==> src/rtl/bypass_buffer_pkg.sv <==
// Shared constants for the single-entry zero-latency bypass buffer.
package bypass_buffer_pkg;

    localparam int DEFAULT_WIDTH = 8;

endpackage

==> src/rtl/bypass_buffer.sv <==
// Single-entry buffer: data passes combinationally when the entry is empty and
// both sides transfer together; otherwise one word is held for the next cycle.
module bypass_buffer
    import bypass_buffer_pkg::*;
#(
    parameter int WIDTH = DEFAULT_WIDTH
) (
    input  logic             clock,
    input  logic             resetn,
    input  logic             write_enable,
    input  logic [WIDTH-1:0] write_data,
    output logic             full,
    input  logic             read_enable,
    output logic [WIDTH-1:0] read_data,
    output logic             empty
);

    logic             r_buffer_valid;
    logic [WIDTH-1:0] r_buffer_data;

    always_ff @(posedge clock) begin
        if (!resetn) begin
            r_buffer_valid <= 1'b0;
            r_buffer_data  <= '0;
        end else if (r_buffer_valid) begin
            // A write while holding is only legal alongside a read; a lone write is dropped.
            if (read_enable) begin
                if (write_enable) begin
                    r_buffer_data <= write_data;
                end else begin
                    r_buffer_valid <= 1'b0;
                end
            end
        end else if (write_enable && !read_enable) begin
            r_buffer_data  <= write_data;
            r_buffer_valid <= 1'b1;
        end
    end

    assign empty     = !r_buffer_valid && !write_enable;
    assign full      = r_buffer_valid && !read_enable;
    assign read_data = r_buffer_valid ? r_buffer_data : write_data;

endmodule

==> config.mk <==
export PLATFORM = asap7
export DESIGN_NAME = bypass_buffer
export DESIGN_NICKNAME = d
export VERILOG_FILES = /design/src/rtl/bypass_buffer_pkg.sv /design/src/rtl/bypass_buffer.sv
export SDC_FILE = /design/constraint.sdc
export NUM_CORES = 1
export LEC_CHECK = 0
export BUFFER_PORTS_ARGS = -buffer_cell BUFx2_ASAP7_75t_R
export CAP_MARGIN = 5
export CORE_AREA = 1 1 5.1 5.3
export CORNER = BC
export DETAILED_ROUTE_END_ITERATION = 8
export DIE_AREA = 0 0 6.1 6.3
export HOLD_SLACK_MARGIN = 8.0
export PLACE_DENSITY = 0.75
export SYNTH_ARGS = -nofsm -noshare
export SYNTH_HDL_FRONTEND = slang
export SYNTH_SLANG_ARGS = --single-unit
==> constraint.sdc <==
# times in ps, capacitances in fF
create_clock -name clock -period 160 [get_ports clock]
set_input_delay 32 -clock clock [delete_from_list [all_inputs] [get_ports clock]]
set_output_delay 32 -clock clock [all_outputs]
set_load 5 [all_outputs]
* Word-level counts from Yosys, hierarchy flattened *
Index checks and enable logic that the tools add are counted.

word-level totals
  register bits after elaboration = 9
  logic and storage cells = 21

cells by class
  muxes and demuxes = 9
  eq/ne operators = 2
  reduce and logical (&&, ||, !) cells = 8

operators by type and width
  kind                                  count
  8-bit two-way mux                     5
  1-bit two-way mux                     4
  2-bit != test, second input constant  2
  1-bit logical AND                     3
  1-bit logical NOT                     3
  3-bit AND reduction                   1
  2-bit nonzero test                    1

* Longest topological paths before layout *
Gate-level depths: netlist of run 1.

  depth in word-level cells = 4
  gate-level depth with buffers = 4
  depth with buffers taken out = 3

* Least setup slack after synthesis of run 1 *
OpenSTA, ideal clock, no wires.

  kind = register to output
  from = register r_buffer_valid
  to = output read_data[0]
  arrival time = 127.6 ps
  path buffers = 1
  data required time = 128.0 ps
  cell stages (with the launch flop) = 5
  setup slack = 0.4 ps
  path through = DFFHQNx1 > INVx2 > BUFx2 > NAND2x1 > OA21x2

on the way
  cells in the longest elaborated chain, start to end = 1

RTL lines
  item                    RTL line             source
  start, declared         bypass_buffer.sv:18  logic r_buffer_valid;
  start signal, assigned  bypass_buffer.sv:23  r_buffer_valid <= 1'b0;
  start signal, assigned  bypass_buffer.sv:31  r_buffer_valid <= 1'b0;
  start signal, assigned  bypass_buffer.sv:36  r_buffer_valid <= 1'b1;
  8-bit two-way mux       bypass_buffer.sv:42  assign read_data = r_buffer_valid ? r_buffer_data : write_data;
  end, declared           bypass_buffer.sv:14  output logic [WIDTH-1:0] read_data,

No other way between the ends.

* Final worst setup path of run 1 *
  from = register r_buffer_valid
  to = output read_data[4]

The elaborated chain is that of the path after synthesis.

==> summary.md, run 1 <==
| Metric | Value |
|---|---|
| CTS H-tree lvls | 1 |
| CTS buffer count | 3 |
| # DRC | 0 |
| Area Growth Syn to Fin | 55.5% |
| Clock Latency Late Sink | 28 ps |
| Max Freq | 5710 MHz |
| First-pass DRT Iterations | 2 |
| Violated checks | setup timing |
| CP Data Arrival Time | 143 ps |
| Min-Delay Path Class | in2reg |
| RePlAce Congestion | 0.459 |
| Post-CTS Hold Fix Bufs | 0 |
| Setup Skew | 0.869 ps |
| M4 Use GR | 1.61% |
| Routed vias | 651 |
| Final-report hold violation count | 0 |
| Largest fanout on the critical path | 5 |
| Crit. End Element | primary output |
| Final setup margin | -15.1 ps |
| Worst IR drop on VDD | 5.15 mV |
| Initial core utilization | 43.4% |
| Max_cap viols | 0 |
| Status | complete, but fails checks |
| Post-DP HPWL | 101 µm |
| Vias in the first global route | 626 |
| Port Buffers | 21 |
| # setup viols final | 17 |
| CTS root buffer | BUFx2 |
| Mean Syn Cell Area | 0.121 µm² |
| Initial drt markers | 13 |
| Tcrit/Tclk final | 109% |
| Die width | 6.10 µm |
| Setup slack at placement | 0.946 ps |
| Die ar. | 38.4 µm² |
| Syn nets | 71 |
| GRT busiest layer | M3 |
| Clock transition at path regs | 13 ps |
| Slew headroom | 85.8% |
| M2 Resource Use GR | 10.5% |
| Yosys warnings | 1 |
| CP required | 128 ps |
| Area contributors post-synth | DFFHQNx1 37%, OA211x2 11%, OA21x2 11% |
| Nets | 101 |
| Largest area contributor in the netlist | DFFHQNx1 |
| Layout fillers | 92 |
| Min Tclk post-route | 175 ps |
| Seq/Total Area, Yosys | 36.9% |
| Largest net degree at the start of global routing | 13 |
| Top-level I/O count | 22 |
| RSZ-0062 raised after global routing | true |
| GRT Overall Usage | 5.47% |
| Mapped cell area | 7.12 µm² |
| WL final | 162 µm |
| Pwr Density | 23500 nW/µm² |
| CTS tree | done |
| Hold WS | 23.8 ps |
| Setup CP Type | reg2out |
| Yosys reg bits | 9 |
| Vias per Instance | 5.52 |
| Area taken by multi-input logic gates | 4.23 µm² |
| First-pass GRT wire length | 261 µm |
| Syn Inst Count | 59 |
| Core Region | 16.4 µm² |
| Antenna viol nets, final | 0 |
| Grt ovf | 0 |
| Max-slew violations | 0 |
| DR WL/cell | 1.37 µm |
| Leak pwr | 7.12 nW |
| Clk buf depth | 2 |
| # diodes | 0 |
| Synth top area share | 36.9% |
| Yosys cell types | 15 |
| M3 global-route usage | 10.7% |
| Worst slew pin tran | 45.4 ps |
| Die Y | 6.30 µm |
| Type of origin of the critical path | flip-flop |
| Sink Count | 9 |
| Row cnt | 15 |
| Register area | 2.64 µm² |
| Share of layout cells above drive strength 1 | 60.2% |
[what timing repair did]
action / in CTS / in global routing
endpoints found under the setup margin: 9 / 18
pin swaps: 5 / 4
resized for setup: 28 / 4
setup buffers: 3 / 0
gates cloned: 1 / 1
[report_power, final]
group,switching [W],total [W],internal [W]
Sequential,0.00000622,0.000100,0.0000943
Combinational,0.0000448,0.0000960,0.0000512
Clock,0.0000310,0.0000641,0.0000331
Total,0.0000821,0.000261,0.000179
[registers in the layout (all words and copies together) (netlist names)]
register	cells
r_buffer_data	8
r_buffer_valid	1
[cell type report]
class / count / area share, %
Clock buffer: 4 / 2.64
Timing Repair inverter: 1 / 0.527
Timing Repair Buffer: 25 / 22.8
Sequential cell: 9 / 23.8
Multi-Input combinational cell: 40 / 38.2
Tap cell: 30 / 7.91
Inverter: 9 / 4.08
[cell families (layout without fill, tap and decap cells)]
| kind of cell | Yosys count | count (layout) | synth area share, % |
|---|---|---|---|
| compound gates | 24 | 24 | 34.4 |
| xor+xnor | 1 | 2 | 2.25 |
| fa+ha+maj | 1 | 1 | 1.84 |
| buf+inv | 11 | 39 | 7.79 |
| flops | 9 | 9 | 36.9 |
| simple gates | 13 | 13 | 16.8 |
[through the flow]
stage / power (W) / TNS [ps] / utilization [%] / instances / area, µm²
final: 0.000261 / -138 / 67.5 / 118 / 11.1
after global routing: 0.000267 / -186 / 67.5 / 118 / 11.1
after CTS: 0.000256 / -147 / 65.5 / 117 / 10.7
after detailed placement: 0.000179 / 0 / 57.7 / 109 / 9.46
after global placement: 0.000178 / 0 / 57.7 / 109 / 9.46
after floorplan: 0.000158 / 0 / - / 59 / 7.12
[cells in the mapped netlist (all sizes together)]
| library cell | number |
|---|---|
| AND2 | 1 |
| DFFHQN | 9 |
| AND3 | 1 |
| NAND2 | 8 |
| OA21 | 8 |
| XOR2 | 1 |
| MAJ | 1 |
| AOI21 | 1 |
| OA211 | 7 |
| INV | 9 |
| BUF | 2 |
| NOR2 | 3 |
| AO21 | 8 |
[path summary, 6_finish.rpt]
kind / end / cells past startpoint / from / slack [ps]
worst max-delay path: read_data[4] / 4 / r_buffer_valid / -15
worst min-delay path: r_buffer_data[4] / 2 / resetn / 24
worst max register to register: r_buffer_data[0] / 5 / r_buffer_valid / -4
worst min register to register: r_buffer_data[4] / 2 / r_buffer_data[4] / 52
[cells in the final DEF (no fill, tap or decap), drive strengths merged]
| cell type | n |
|---|---|
| BUF | 29 |
| AND2 | 1 |
| AO21 | 8 |
| NAND2 | 8 |
| MAJ | 1 |
| NOR2 | 3 |
| DFFHQN | 9 |
| AOI21 | 1 |
| OA21 | 8 |
| AND3 | 1 |
| XOR2 | 2 |
| INV | 10 |
| OA211 | 7 |
[routing by layer]
layer  up-vias  routed length [µm]
M7           -                   0
M6           0                   0
M5           0                  14
M4          18                  18
M3          46                  79
M2         330                  50
M1         257                   -
[critical path, cell delays in order, from the launching register on]
cell	delay, ps
DFFHQNx2	54
BUFx3	19
NOR2x1	7
AO21x1	17
BUFx3	17
No activity file was read; power rests on OpenSTA's default activity.
==> run 2, diff against run 1 <==
--- a/config.mk
+++ b/config.mk
@@ -5,14 +5,14 @@
 export SDC_FILE = /design/constraint.sdc
 export NUM_CORES = 1
 export LEC_CHECK = 0
+export ABC_AREA = 1
 export BUFFER_PORTS_ARGS = -buffer_cell BUFx2_ASAP7_75t_R
 export CAP_MARGIN = 5
-export CORE_AREA = 1 1 5.1 5.3
+export CORE_UTILIZATION = 50
 export CORNER = BC
 export DETAILED_ROUTE_END_ITERATION = 8
-export DIE_AREA = 0 0 6.1 6.3
 export HOLD_SLACK_MARGIN = 8.0
-export PLACE_DENSITY = 0.75
+export PLACE_DENSITY = 0.81
 export SYNTH_ARGS = -nofsm -noshare
 export SYNTH_HDL_FRONTEND = slang
 export SYNTH_SLANG_ARGS = --single-unit
==> run 2 against run 1 <==
The run still ends with setup timing unresolved; sequential cell count unchanged; via count up 6.9%; clock skew rose by 0.14 ps; critical path depth unchanged; synthesized cell count is 20% higher; die area rose by 1.0%; core utilization up 1.9 points; final cell count up 6.8%; maximum frequency grew 4.1%; global-route usage rose by 0.56 points; power shrank 9.0%; critical path type unchanged; critical endpoint is now read_data[6]; highest routed layer unchanged.
==> summary.md, run 2 <==
| Metric | Value |
|---|---|
| Status | complete, but fails checks |
| Violated checks | setup timing |
| WHS Path Cells | 2 (unchanged) |
| Synth cell count leaders | 11 x INVx1, 9 x AOI21x1, 9 x DFFHQNx1, 9 x NOR2x1, 9 x OAI21x1 |
| Grt ovf | 0 (unchanged) |
| Largest area contributor in the netlist | DFFHQNx1 |
| Uppermost layer routed | M5 |
| Row cnt | 15 (unchanged) |
| Port Buffers | 21 (unchanged) |
| Worst setup path start | r_buffer_valid |
| Top-level I/O count | 22 (unchanged) |
| Initial core utilization | 53.2% (+9.8 points) |
| Post-DP HPWL | 117 µm (+15%) |
| Clock transition at path regs | 13 ps (about the same) |
| Min Tclk post-route | 168 ps (-6.92 ps) |
| Yosys warnings | 1 (unchanged) |
| Largest fanout on the critical path | 10 (+5) |
| Type of origin of the critical path | flip-flop |
| Setup CP Type | reg2out |
| Crit. End Element | primary output |
| Largest register FFs | 8 (unchanged) |
| Mean Syn Cell Area | 0.126 µm² (+4.6%) |
| Worst-case reg-to-reg path depth | 5 (unchanged) |
| Sw Pwr | 0.0000822 W (+0.12%) |
| Share of layout cells above drive strength 1 | 34.4% (-26 points) |
| Critical R2R Launch | r_buffer_valid |
| # setup viols final | 9 (-8) |
| Worst setup path endpoint | read_data[6] |
| Flop pwr share | 40.1% (+1.5 points) |
| GRT Overall Usage | 6.03% (+0.56 points) |
| R2r setup slk | 18 ps (+23 ps) |
| WL M2 | 60 µm (+20%) |
| Area Growth Syn to Fin | 30.5% |
| Seq/Total Area, Yosys | 29.3% (-7.6 points) |
| Die ar. | 38.8 µm² (+1.0%) |
| Most used DFF post-synth | DFFHQNx1 |
| Max-slew violations | 0 (unchanged) |
| Slew headroom | 77.8% (-8.0 points) |
| Placed cells | 121 (+11%) |
| Yosys reg bits | 9 (unchanged) |
| Top flop regs | r_buffer_data: 8 flops, r_buffer_valid: 1 flops |
| Worst IR drop on VDD | 4.42 mV (-14%) |
| # DRC | 0 (unchanged) |
| Syn Inst Count | 71 (+20%) |
| Mapped cell area | 8.95 µm² (+26%) |
| Largest register by flop count | r_buffer_data |
| Final setup margin | -8.21 ps (+6.92 ps) |
| Nets | 109 (+7.9%) |
| Pwr Density | 20300 nW/µm² (-14%) |
| Antenna viol nets, final | 0 (unchanged) |
| RePlAce Congestion | 0.491 (+6.9%) |
| DR WL/cell | 1.29 µm (-5.8%) |
| Initial drt markers | 9 (-4) |
| Layout Cells excl Fill | 126 (+6.8%) |
| Die width | 6.23 µm (+2.1%) |
| Final-report hold violation count | 0 (unchanged) |
| Clock group share of total power | 27.1% (+2.5 points) |
| Most frequent cells in the layout | 16 x BUFx2, 11 x INVx1, 11 x BUFx3 |
| Vias in the first global route | 663 (+5.9%) |
| Most common cell in the netlist | INVx1 |
| Max_cap viols | 0 (unchanged) |
| # diodes | 0 (unchanged) |
| First-pass DRT Iterations | 2 (unchanged) |
| Setup Skew | 1.01 ps (+0.139 ps) |
| Die Y | 6.23 µm (-1.1%) |
| CTS root buffer | BUFx2 |
| Vias per Instance | 5.52 (+0.12%) |
| Clk buf depth | 2 (unchanged) |
| First-pass GRT wire length | 269 µm (+3.1%) |
| Sink Count | 9 (unchanged) |
| Max Freq | 5950 MHz (+4.1%) |
| Core Region | 16.8 µm² (+2.7%) |
| Synth top area share | 29.3% (-7.6 points) |
| CTS tree | done |
| Int Power | 0.000155 W (-13%) |
| Fin area | 11.7 µm² (+5.5%) |
| Switching Fraction | 34.7% (+3.2 points) |
| Worst slew pin tran | 71.0 ps (+25.5 ps) |
| Largest net degree at the start of global routing | 11 (-2) |
| CTS H-tree lvls | 1 (unchanged) |
| CP Data Arrival Time | 136 ps (-7 ps) |
| CTS buffer count | 3 (unchanged) |
| Routed vias | 696 (+6.9%) |
| Syn nets | 83 (+17%) |
| Min-Delay Path Class | in2reg |
| Logic pwr share | 32.8% (-4.0 points) |
| Post-layout total power | 0.000237 W (-9.0%) |
| CP required | 128 ps (about the same) |
| Worst r2r dst | r_buffer_data[4] |
| RSZ-0062 raised after global routing | true |
| Clock Latency Late Sink | 29 ps (about the same) |
| Leak pwr | 6.43 nW (-9.7%) |
| WL final | 163 µm (+0.62%) |
| Wire length on M4 | 22 µm (+22%) |
| Tcrit/Tclk final | 105% (-4.3 points) |
| Placed cell areas | 11.1 µm² (+17%) |
| Asr flop ratio synth | 0% (unchanged) |
| Commonest non-fill, non-tap cell in the layout | BUFx2 |
| Routed wl M3 | 71 µm (-10%) |
| Yosys cell types | 15 (unchanged) |
| Area contributors post-synth | DFFHQNx1 29%, NAND3x1 14%, AOI21x1 12% |
-- run 2: cell count changes after synthesis, moves of 3 or more --
cell,previous run,this run
OAI21x1,0,9
AOI21x1,1,9
NAND3x1,0,8
NAND2x1,7,0
OA211x2,7,0
OA21x2,8,1
NOR2x1,3,9
INVx1,8,11
-- run 2: worst min path at each step --
stage	to	slack, ps	startpoint
3_3_place_gp	r_buffer_data[2]	45	r_buffer_data[2]
5_1_grt	r_buffer_valid	13	resetn
6_report	r_buffer_valid	14	resetn
3_5_place_dp	r_buffer_valid	46	resetn
4_1_cts	r_buffer_valid	14	resetn
2_1_floorplan	r_buffer_valid	32	resetn
-- run 2: power groups by stage --
stage	registers (W)	clock network, W	logic [W]
after global routing	0.0000952	0.0000673	0.0000810
final	0.0000950	0.0000643	0.0000778
after detailed placement	0.0000974	0	0.0000738
after floorplan	0.0000975	0	0.0000555
after CTS	0.0000950	0.0000651	0.0000780
after global placement	0.0000973	0	0.0000733
-- run 2: logic make-up (layout without fill, tap and decap cells) --
kind of cell / count (synthesis) / after routing / share of synthesized area, %
AOI/OAI and AO/OA: 27 / 27 / 32.4
and+or+nand+nor: 18 / 18 / 24.8
buffers and inverters: 17 / 42 / 13.5
DFF: 9 / 9 / 29.3
-- run 2: area by class of cell --
type | instances | area [µm²]
Inverter | 13 | 0.642
Clock buffer | 4 | 0.292
Tap cell | 30 | 0.875
Sequential cell | 9 | 2.62
Multi-Input combinational cell | 45 | 5.12
Fill cell | 106 | 5.16
Timing Repair Buffer | 25 | 2.13
-- run 2: what timing repair did --
item                                    CTS  global route
endpoints found under the hold margin     0             0
hold buffers                              0             0
endpoints found under the setup margin    9            10
gates resized for setup                  10             2
pin swaps                                 3             0
setup buffers                             0             0
gates cloned                              1             0
-- run 2: per-layer routing --
layer  up-vias  track usage (%)
M1         280                -
M2         358             12.4
M3          44             10.5
M4          14             3.13
M5           0             3.92
M6           0                0
M7           -                0
-- run 2: through the flow --
step                TNS, ps  utilization (%)  hold WS [ps]  setup slack (ps)
floorplan                 0                -          32.2              9.52
global placement          0             66.0          44.8              20.5
detailed placement        0             66.0          45.9              20.2
CTS                   -60.9             69.0          13.7             -8.24
global route          -98.5             69.4          13.2             -12.8
finish                -59.6             69.4          14.0             -8.21
-- run 2: critical path, cell delays in order (launching register included) --
cell and delay (ps):
DFFHQNx1 43, BUFx6f 21, NOR2x1 9, AO21x1 17
BUFx3 17
==> run 3, diff against run 2 <==
--- a/config.mk
+++ b/config.mk
@@ -6,7 +6,7 @@
 export NUM_CORES = 1
 export LEC_CHECK = 0
 export ABC_AREA = 1
-export BUFFER_PORTS_ARGS = -buffer_cell BUFx2_ASAP7_75t_R
+export BUFFER_PORTS_ARGS = -buffer_cell BUFx3_ASAP7_75t_R
 export CAP_MARGIN = 5
 export CORE_UTILIZATION = 50
 export CORNER = BC
==> run 3 against run 2 <==
The flow still finishes with violations (setup timing); highest routed layer unchanged; non-clock buffer count is 4 higher; clock power is 1% higher; register-to-register slack worse by 12 ps; largest cell class unchanged; final cell count is 3.2% higher; critical endpoint unchanged; die area stayed put.
==> summary.md, run 3 (synthesis results as in run 2) <==
| Metric | Value |
|---|---|
| CP Data Arrival Time | 137 ps (about the same) |
| M4 Use GR | 3.82% (+0.70 points) |
| Max incr delay on CP | 45 ps (+3 ps) |
| Final setup TNS | -73.8 ps (-14.2 ps) |
| Sink Count | 9 (unchanged) |
| Die Y | 6.23 µm (unchanged) |
| First-pass DRT Iterations | 2 (unchanged) |
| CTS H-tree lvls | 1 (unchanged) |
| Vias in the first global route | 664 (+0.15%) |
| WL M2 | 61 µm (+1.7%) |
| Final setup margin | -9.38 ps (-1.17 ps) |
| Violated checks | setup timing |
| Post-DP HPWL | 132 µm (+13%) |
| CTS tree | done |
| # diodes | 0 (unchanged) |
| Worst IR drop on VDD | 6.31 mV (+43%) |
| Most frequent cells in the layout | 24 x BUFx3, 11 x INVx1 |
| Commonest non-fill, non-tap cell in the layout | BUFx3 |
| Layout Cells excl Fill | 130 (+3.2%) |
| Routed vias | 678 (-2.6%) |
| Die ar. | 38.8 µm² (unchanged) |
| Grt ovf | 0 (unchanged) |
| Slew headroom | 77.5% (-0.36 points) |
| Clock transition at path regs | 14 ps (about the same) |
| # DRC | 0 (unchanged) |
| Max-slew violations | 0 (unchanged) |
| Clk buf depth | 2 (unchanged) |
| Type of origin of the critical path | flip-flop |
| # setup viols final | 10 (+1) |
| Min-Delay Path Class | in2reg |
| Max_cap viols | 0 (unchanged) |
| Clock Latency Late Sink | 29 ps (about the same) |
| Top-level I/O count | 22 (unchanged) |
| RSZ-0062 raised after global routing | true |
| Port Buffers | 21 (unchanged) |
| RePlAce Congestion | 0.490 (-0.20%) |
| GRT busiest layer | M2 |
| CTS buffer count | 3 (unchanged) |
| Share of layout cells above drive strength 1 | 37.0% (+2.6 points) |
| Pwr Density | 19800 nW/µm² (-2.2%) |
| GRT Overall Usage | 6.06% (+0.039 points) |
| Final Util | 73.5% (+4.2 points) |
| Placed cells | 123 (+1.7%) |
| M2 Resource Use GR | 12.7% (+0.30 points) |
| Max Freq | 5900 MHz (-0.69%) |
| Die width | 6.23 µm (unchanged) |
| Largest fanout on the critical path | 8 (-2) |
| Routed wl M3 | 72 µm (+1.4%) |
| Status | complete, but fails checks |
| Final-report hold violation count | 0 (unchanged) |
| Min Tclk post-route | 169 ps (+1.17 ps) |
| Placed cell areas | 11.6 µm² (+4.3%) |
| Leak pwr | 7.35 nW (+14%) |
| Row cnt | 15 (unchanged) |
| Core Region | 16.8 µm² (unchanged) |
| CP required | 128 ps (about the same) |
| WL final | 165 µm (+1.2%) |
| Area Growth Syn to Fin | 38.3% |
| Wire length on M4 | 24 µm (+9.1%) |
| Largest net degree at the start of global routing | 9 (-2) |
| Setup CP Type | reg2out |
| DR WL/cell | 1.27 µm (-1.9%) |
| Top flop regs | r_buffer_data: 8 flops, r_buffer_valid: 1 flops |
| Vias per Instance | 5.22 (-5.6%) |
| Fin area | 12.4 µm² (+6.0%) |
| CTS root buffer | BUFx2 |
| First-pass GRT wire length | 279 µm (+3.7%) |
| Post-layout total power | 0.000246 W (+3.6%) |
| Layout fillers | 103 (-2.8%) |
| Crit. End Element | primary output |
| Tcrit/Tclk final | 106% (+0.73 points) |
| Antenna viol nets, final | 0 (unchanged) |
| Largest register by flop count | r_buffer_data |
| Worst slew pin tran | 72.1 ps (+1.16 ps) |
| Largest register FFs | 8 (unchanged) |
| Setup Skew | 1.07 ps (+0.0661 ps) |
| Initial drt markers | 15 (+6) |
| Nets | 113 (+3.7%) |
| Cell Chain, Critical Path | BUFx6f -> NOR2x1 -> AO21x1 -> BUFx3 |
| Crit path max-delay cell type | DFFHQNx1 |
| Initial core utilization | 53.2% (unchanged) |
| M3 global-route usage | 10.9% (+0.35 points) |
## run 3: cell count changes in the layout (fill, tap and decap cells not counted), sizes merged
cell,change
BUF,+4
## run 3: report_power, final
group	total [W]	switching, W	internal (W)
registers	0.0000951	0.00000370	0.0000914
clock network	0.0000651	0.0000320	0.0000331
logic	0.0000854	0.0000484	0.0000370
total	0.000246	0.0000842	0.000161
## run 3: final timing paths
path	cells past startpoint	end	slack, ps	start
worst max-delay path	4	read_data[6]	-9	r_buffer_valid
worst min-delay path	2	r_buffer_valid	13	resetn
worst min register to register	3	r_buffer_data[2]	46	r_buffer_data[2]
worst max register to register	7	r_buffer_data[6]	6	r_buffer_valid
## run 3: metal layers
metal / vias to the layer above / part of all wire [%]
M6: 0 / 0
M3: 42 / 44
M7: - / 0
M5: 0 / 4.2
M2: 339 / 37
M1: 288 / -
M4: 9 / 15
## run 3: critical path: cells and delay by family, from the launching register on
family	cells	cell delay [ps]
AO/OA/AOI/OAI	1	17
buffers and inverters	2	36
flip-flops	1	45
AND/OR/NAND/NOR	1	8
## run 3: layout make-up
| type | instances | area [µm²] | area share (%) |
|---|---|---|---|
| Multi-Input combinational cell | 45 | 5.12 | 41.3 |
| Timing Repair Buffer | 29 | 2.80 | 22.6 |
| Sequential cell | 9 | 2.62 | 21.2 |
| Tap cell | 30 | 0.875 | 7.07 |
| Inverter | 13 | 0.671 | 5.42 |
| Clock buffer | 4 | 0.292 | 2.36 |
## run 3: per-stage QoR
step | setup slack (ps) | hold slack (ps)
5_1_grt | -12.8 | 12.0
4_1_cts | -9.07 | 13.0
2_1_floorplan | 9.52 | 32.2
6_report | -9.38 | 12.5
3_5_place_dp | 9.60 | 44.6
3_3_place_gp | 12.1 | 44.5
## run 3: repair_timing
action | in CTS | in global routing
cloned | 1 | 0
pin swaps | 3 | 0
setup buffers | 2 | 0
hold buffers | 0 | 0
setup endpoints to repair | 9 | 18
gates resized for setup | 2 | 6
